==> src/rtl/pc_ras_unit.sv <==
// pc_ras_unit: fetch program counter with a circular return-address stack
module pc_ras_unit #(
  parameter int               WIDTH        = 32,
  parameter int               INC          = 4,
  parameter logic [WIDTH-1:0] RESET_VECTOR = '0,
  parameter int               RAS_DEPTH    = 4
) (
  input  logic             clk,
  input  logic             reset,
  input  logic             enable,
  input  logic [2:0]       pcMode,
  input  logic [WIDTH-1:0] pcIn,
  input  logic [WIDTH-1:0] literal,
  input  logic             clrFlags,
  output logic [WIDTH-1:0] pcOutput,
  output logic [WIDTH-1:0] pcSeq,
  output logic             rasEmpty,
  output logic             rasFull,
  output logic             rasOverflow,
  output logic             rasUnderflow
);
  localparam int PW = $clog2(RAS_DEPTH);
  localparam int CW = $clog2(RAS_DEPTH + 1);
  localparam logic [CW-1:0] FULL = CW'(RAS_DEPTH);
  logic [WIDTH-1:0] pc_q, pc_d;
  logic [PW-1:0]    ptr_q, ptr_d, top;
  logic [CW-1:0]    cnt_q, cnt_d;
  logic             ovf_q, ovf_d, udf_q, udf_d;
  logic [WIDTH-1:0] stack_q [RAS_DEPTH];
  logic             push, pop;
  assign pcOutput     = pc_q;
  assign pcSeq        = pc_q + WIDTH'(INC);
  assign rasEmpty     = cnt_q == '0;
  assign rasFull      = cnt_q == FULL;
  assign rasOverflow  = ovf_q;
  assign rasUnderflow = udf_q;
  assign top          = ptr_q - PW'(1);
  // next-state selection: ptr_q is the next free slot, so the newest entry sits at ptr_q-1
  always_comb begin
    push  = enable && (pcMode == 3'd3 || pcMode == 3'd4);
    pop   = enable && pcMode == 3'd5;
    pc_d  = !enable ? pc_q :
            (pcMode == 3'd1 || pcMode == 3'd3) ? pc_q + literal :
            (pcMode == 3'd2 || pcMode == 3'd4) ? pcIn :
            pop ? (rasEmpty ? pcIn : stack_q[top]) : pcSeq;
    ptr_d = push ? ptr_q + PW'(1) : (pop && !rasEmpty) ? top : ptr_q;
    cnt_d = push ? (rasFull ? cnt_q : cnt_q + CW'(1)) :
            (pop && !rasEmpty) ? cnt_q - CW'(1) : cnt_q;
    ovf_d = (push && rasFull) || (ovf_q && !clrFlags);
    udf_d = (pop && rasEmpty) || (udf_q && !clrFlags);
  end
  // PC, pointer, count and sticky flags with asynchronous active-low reset
  always_ff @(posedge clk or negedge reset) begin
    if (!reset) begin
      pc_q  <= RESET_VECTOR;
      ptr_q <= '0;
      cnt_q <= '0;
      ovf_q <= 1'b0;
      udf_q <= 1'b0;
    end else begin
      pc_q  <= pc_d;
      ptr_q <= ptr_d;
      cnt_q <= cnt_d;
      ovf_q <= ovf_d;
      udf_q <= udf_d;
    end
  end
  // stack entries need no reset; when full the slot at ptr_q holds the oldest link
  always_ff @(posedge clk) begin
    if (push) stack_q[ptr_q] <= pcSeq;
  end
endmodule
==> config.mk <==
export PLATFORM = ihp-sg13g2
export DESIGN_NAME = pc_ras_unit
export DESIGN_NICKNAME = d
export VERILOG_FILES = /design/src/rtl/pc_ras_unit.sv
export SDC_FILE = /design/constraint.sdc
export NUM_CORES = 1
export LEC_CHECK = 0
export BUFFER_PORTS_ARGS = -buffer_cell sg13g2_buf_2
export CORE_MARGIN = 22
export CORE_UTILIZATION = 45
export CTS_BUF_LIST = sg13g2_buf_2 sg13g2_buf_4 sg13g2_buf_8
export DETAILED_ROUTE_END_ITERATION = 8
export GPL_TIMING_DRIVEN = 0
export PLACE_DENSITY = 0.79
export RECOVER_POWER = 50
export SLEW_MARGIN = 20
export SYNTH_ARGS = -nofsm -noshare
export SYNTH_HDL_FRONTEND = slang
export SYNTH_SLANG_ARGS = --single-unit
==> constraint.sdc <==
create_clock -name clk -period 2.6 [get_ports clk]
set_clock_uncertainty 0.15 [all_clocks]
set_input_delay 0.26 -clock clk [delete_from_list [all_inputs] [get_ports clk]]
set_output_delay 0.26 -clock clk [all_outputs]
set_load 0.01 [all_outputs]
==> results.md <==
* Starting density of the core at between 40 and 50%
* Initial DRC count at between 1000 and 1500
* Final antenna-violating net count at 0
* Die Height at about 250 µm
* Largest net degree at the start of global routing at 17
* Placement Rows at 54
* Worst-skew pair later-pin latency at ~310 ps
* # Taps at 0
* R2R Path Start: pcOutput[11]
* Final setup fails at 9
* Die area at roughly 0.063 mm²
* Leakage at approximately 1300 nW
* First-pass GRT wire length at around 80 mm
* Max-fanout violation count at 1
* Share of layout cells above drive strength 1 at 14.0%
* Fin crit period at ~2800 ps
* Final core occ at a little under three fifths
* Worst Hold Class: primary input to flop
* Worst slack, placed at -805 ps
* Fin. Hold Viols at 0
* Metal2 Use GR at approximately 29%
* Number of synthesized register bits at around 170
* GRT Overall Usage at 11.3%
* Unique masters post-synth at 38
* Setup slack, reg-to-reg at -80 ps
* CP Launch Type: flop
* Post-DP HPWL at about 42 mm
* Number of buffers created by CTS at slightly below 50
* Slew headroom at about four fifths
* Synth top area share at 42.5%
* Main synth FF type: dfrbpq_1
* # port buffers at 120
* Metal4 layer usage reported by global route at 1.46%
* Fillers at 2260
* Post-route clock period utilization at 107%
* CP arrival at 2370 ps
* Max frequency at about 360 MHz
* Via/cell ratio at between 6 and 7
* DR WL Metal3 at between 20 and 25 mm
* Gpl congestion at slightly above 0.5
* Yosys warns at 1
* H-tree level count at 5
* CP Capture Type: output port
* Max-slew violations at 0
* WL Metal4 at between 5 and 6 mm
* Cell Area, Synth at 0.0192 mm²
* WL final at 55.5 mm
* Sequential area share after synthesis at approximately 43%
* Core area at ~0.042 mm²
* Top post-synthesis cells by area: dfrbpq_1 43%, o21ai_1 8.4%, mux4_1 6.3%
* Worst path slowest cell: and4_1
* Hold Crit Depth at 4
* Crit path top cell by count: nand4_1
* Power Density at 500 mW/mm²
* Failing checks: fanout limit, setup timing
* # clock sinks at roughly 170
* Die Span X at roughly 250 µm
* Setup repair after global routing missed its margin: yes
* GRT Max-Usage Layer: Metal2
* Total power after layout at roughly 0.012 W
* Synthesized area per cell at 15.4 µm²
* CP cell instances: buf_1, buf_2, and4_1, nand4_1, buf_2, nor4_2, nand4_1, nor3_2, and2_1, buf_8, nand4_1, xnor2_1, inv_4, buf_8
* Reg clk slew, reported paths at approximately 30 ps
* ANT cells at 0
* Clock buffer depth at 3
* Crit path kind: flop to output port
* Initial antenna violation count at 0
* Peak VDD IR at 9.13 mV
* Nets at roughly 1800
* P&R area growth vs syn at 24.4%
* Max_cap viols at 0
* Io pins at ~140
* GRT overflow at 0
* Leading cell types by count after synthesis: 178 x o21ai_1, 167 x dfrbpq_1, 165 x nand2_1
* Hold endpoint: pcOutput[14]
* Worst-path fanout max at 8
* Hold Crit Start: pcMode[0]
* Least-Margin Pin Slew at about 450 ps
* R2r endpoint: pcOutput[31]
* R2R cell count at 18
* Crit-path max cell delay at 210 ps
* DRT Pass-1 Iters at 5
* Vias in the first global route at approximately 11000
* WL Metal2 at roughly 27 mm
* Cells after synthesis at 1248
* CTS tree: done
* Worst Slack Setup Final at -177 ps
* Root Buffer: buf_8
* Area leader, netlist: dfrbpq_1
* Vias at between 10000 and 15000
* # DRC at 0
* Metal3 usage at between 15 and 20%
* Count leader, synth: o21ai_1
* Status: complete, but fails checks
* Wire per inst at 32.5 µm
* Critical Path RT at approximately 2200 ps
-- final cells by class --
| type | count | area, µm² | share of cell area [%] |
|---|---|---|---|
| Buffer | 111 | 905 | 3.78 |
| Clock buffer | 49 | 1160 | 4.83 |
| Clock inverter | 7 | 38.1 | 0.159 |
| Inverter | 77 | 439 | 1.84 |
| Multi-Input combinational cell | 880 | 9720 | 40.6 |
| Sequential cell | 167 | 8200 | 34.3 |
| Tie cell | 128 | 929 | 3.88 |
| Timing Repair Buffer | 287 | 2550 | 10.6 |
-- per-stage QoR --
| step | hold WS (ps) | instances | instance area (µm²) | setup TNS [ps] |
|---|---|---|---|---|
| 2_1_floorplan | 112 | 1375 | 20200 | -105 |
| 3_3_place_gp | 121 | 1495 | 21300 | -13110 |
| 3_5_place_dp | 126 | 1573 | 21800 | -59840 |
| 4_1_cts | 61.3 | 1659 | 23300 | -1300 |
| 5_1_grt | 92.4 | 1706 | 23900 | -2860 |
| 6_report | 80.7 | 1706 | 23900 | -910 |
-- power by group --
group	switching, W	internal, W	total (W)
Clock	0.000816	0.00139	0.00220
Combinational	0.00238	0.00199	0.00437
Sequential	0.000401	0.00500	0.00540
-- registers in the layout (all words and copies together) (netlist names) --
signal / flops
cnt_q: 3
pcOutput: 32
ptr_q: 2
rasOverflow: 1
rasUnderflow: 1
stack_q: 128
-- cells by family (layout without fill, tap and decap cells) --
kind of cell	count (synthesis)	in the layout	share of synthesized area (%)
buffers and inverters	200	531	7.74
multiplexers	56	56	8.61
AND/OR/NAND/NOR	405	405	17.8
flip-flops	167	167	42.5
XOR/XNOR	64	64	4.83
AO/OA/AOI/OAI	355	355	18.5
other	1	128	0.0377
-- timing repair --
item	in CTS	in global routing
hold buffers	1	0
resized for setup	31	71
pin swaps	20	54
setup buffers	35	58
setup endpoints to repair	165	109
endpoints found under the hold margin	2	0
-- per-layer routing --
layer	share of wire, %	up-vias
Metal1	-	5317
Metal2	49	5405
Metal3	41	735
Metal4	9.9	22
Metal5	0.25	-
-- worst max-delay path by stage --
stage / startpoint / endpoint / depth (start not counted)
floorplan: pcOutput[3] / pcOutput[31] / 18
global placement: pcOutput[0] / pcOutput[31] / 15
detailed placement: pcOutput[3] / pcOutput[31] / 19
CTS: pcOutput[3] / pcSeq[27] / 15
global route: pcOutput[11] / pcSeq[25] / 15
finish: pcOutput[11] / pcSeq[31] / 14
-- worst max-delay path, delay by kind of cell, from the launching register on --
kind,cells,cell delay [ps]
simple gates,7,1120
buf+inv,6,570
xor+xnor,1,190
flops,1,180
-- layout by cell type (no fill, tap or decap), types with 7 or more instances in the layout --
| cell | n |
|---|---|
| or2_1 | 10 |
| nand3_1 | 33 |
| xor2_1 | 9 |
| a21o_1 | 25 |
| tiehi | 128 |
| and4_1 | 7 |
| and2_1 | 14 |
| xnor2_1 | 55 |
| inv_1 | 77 |
| buf_2 | 119 |
| nor2_1 | 83 |
| dfrbpq_2 | 8 |
| mux2_1 | 24 |
| nor3_2 | 7 |
| a221oi_1 | 29 |
| a21oi_1 | 76 |
| nor4_1 | 9 |
| buf_8 | 61 |
| or3_1 | 7 |
| nor4_2 | 8 |
| o21ai_1 | 178 |
| mux4_1 | 32 |
| dfrbpq_1 | 159 |
| nand4_1 | 11 |
| buf_1 | 255 |
| nand2_1 | 162 |
| nand2b_1 | 13 |
| nor3_1 | 12 |
| buf_4 | 9 |
| a22oi_1 | 42 |
Power figures use the tool's default switching activity.
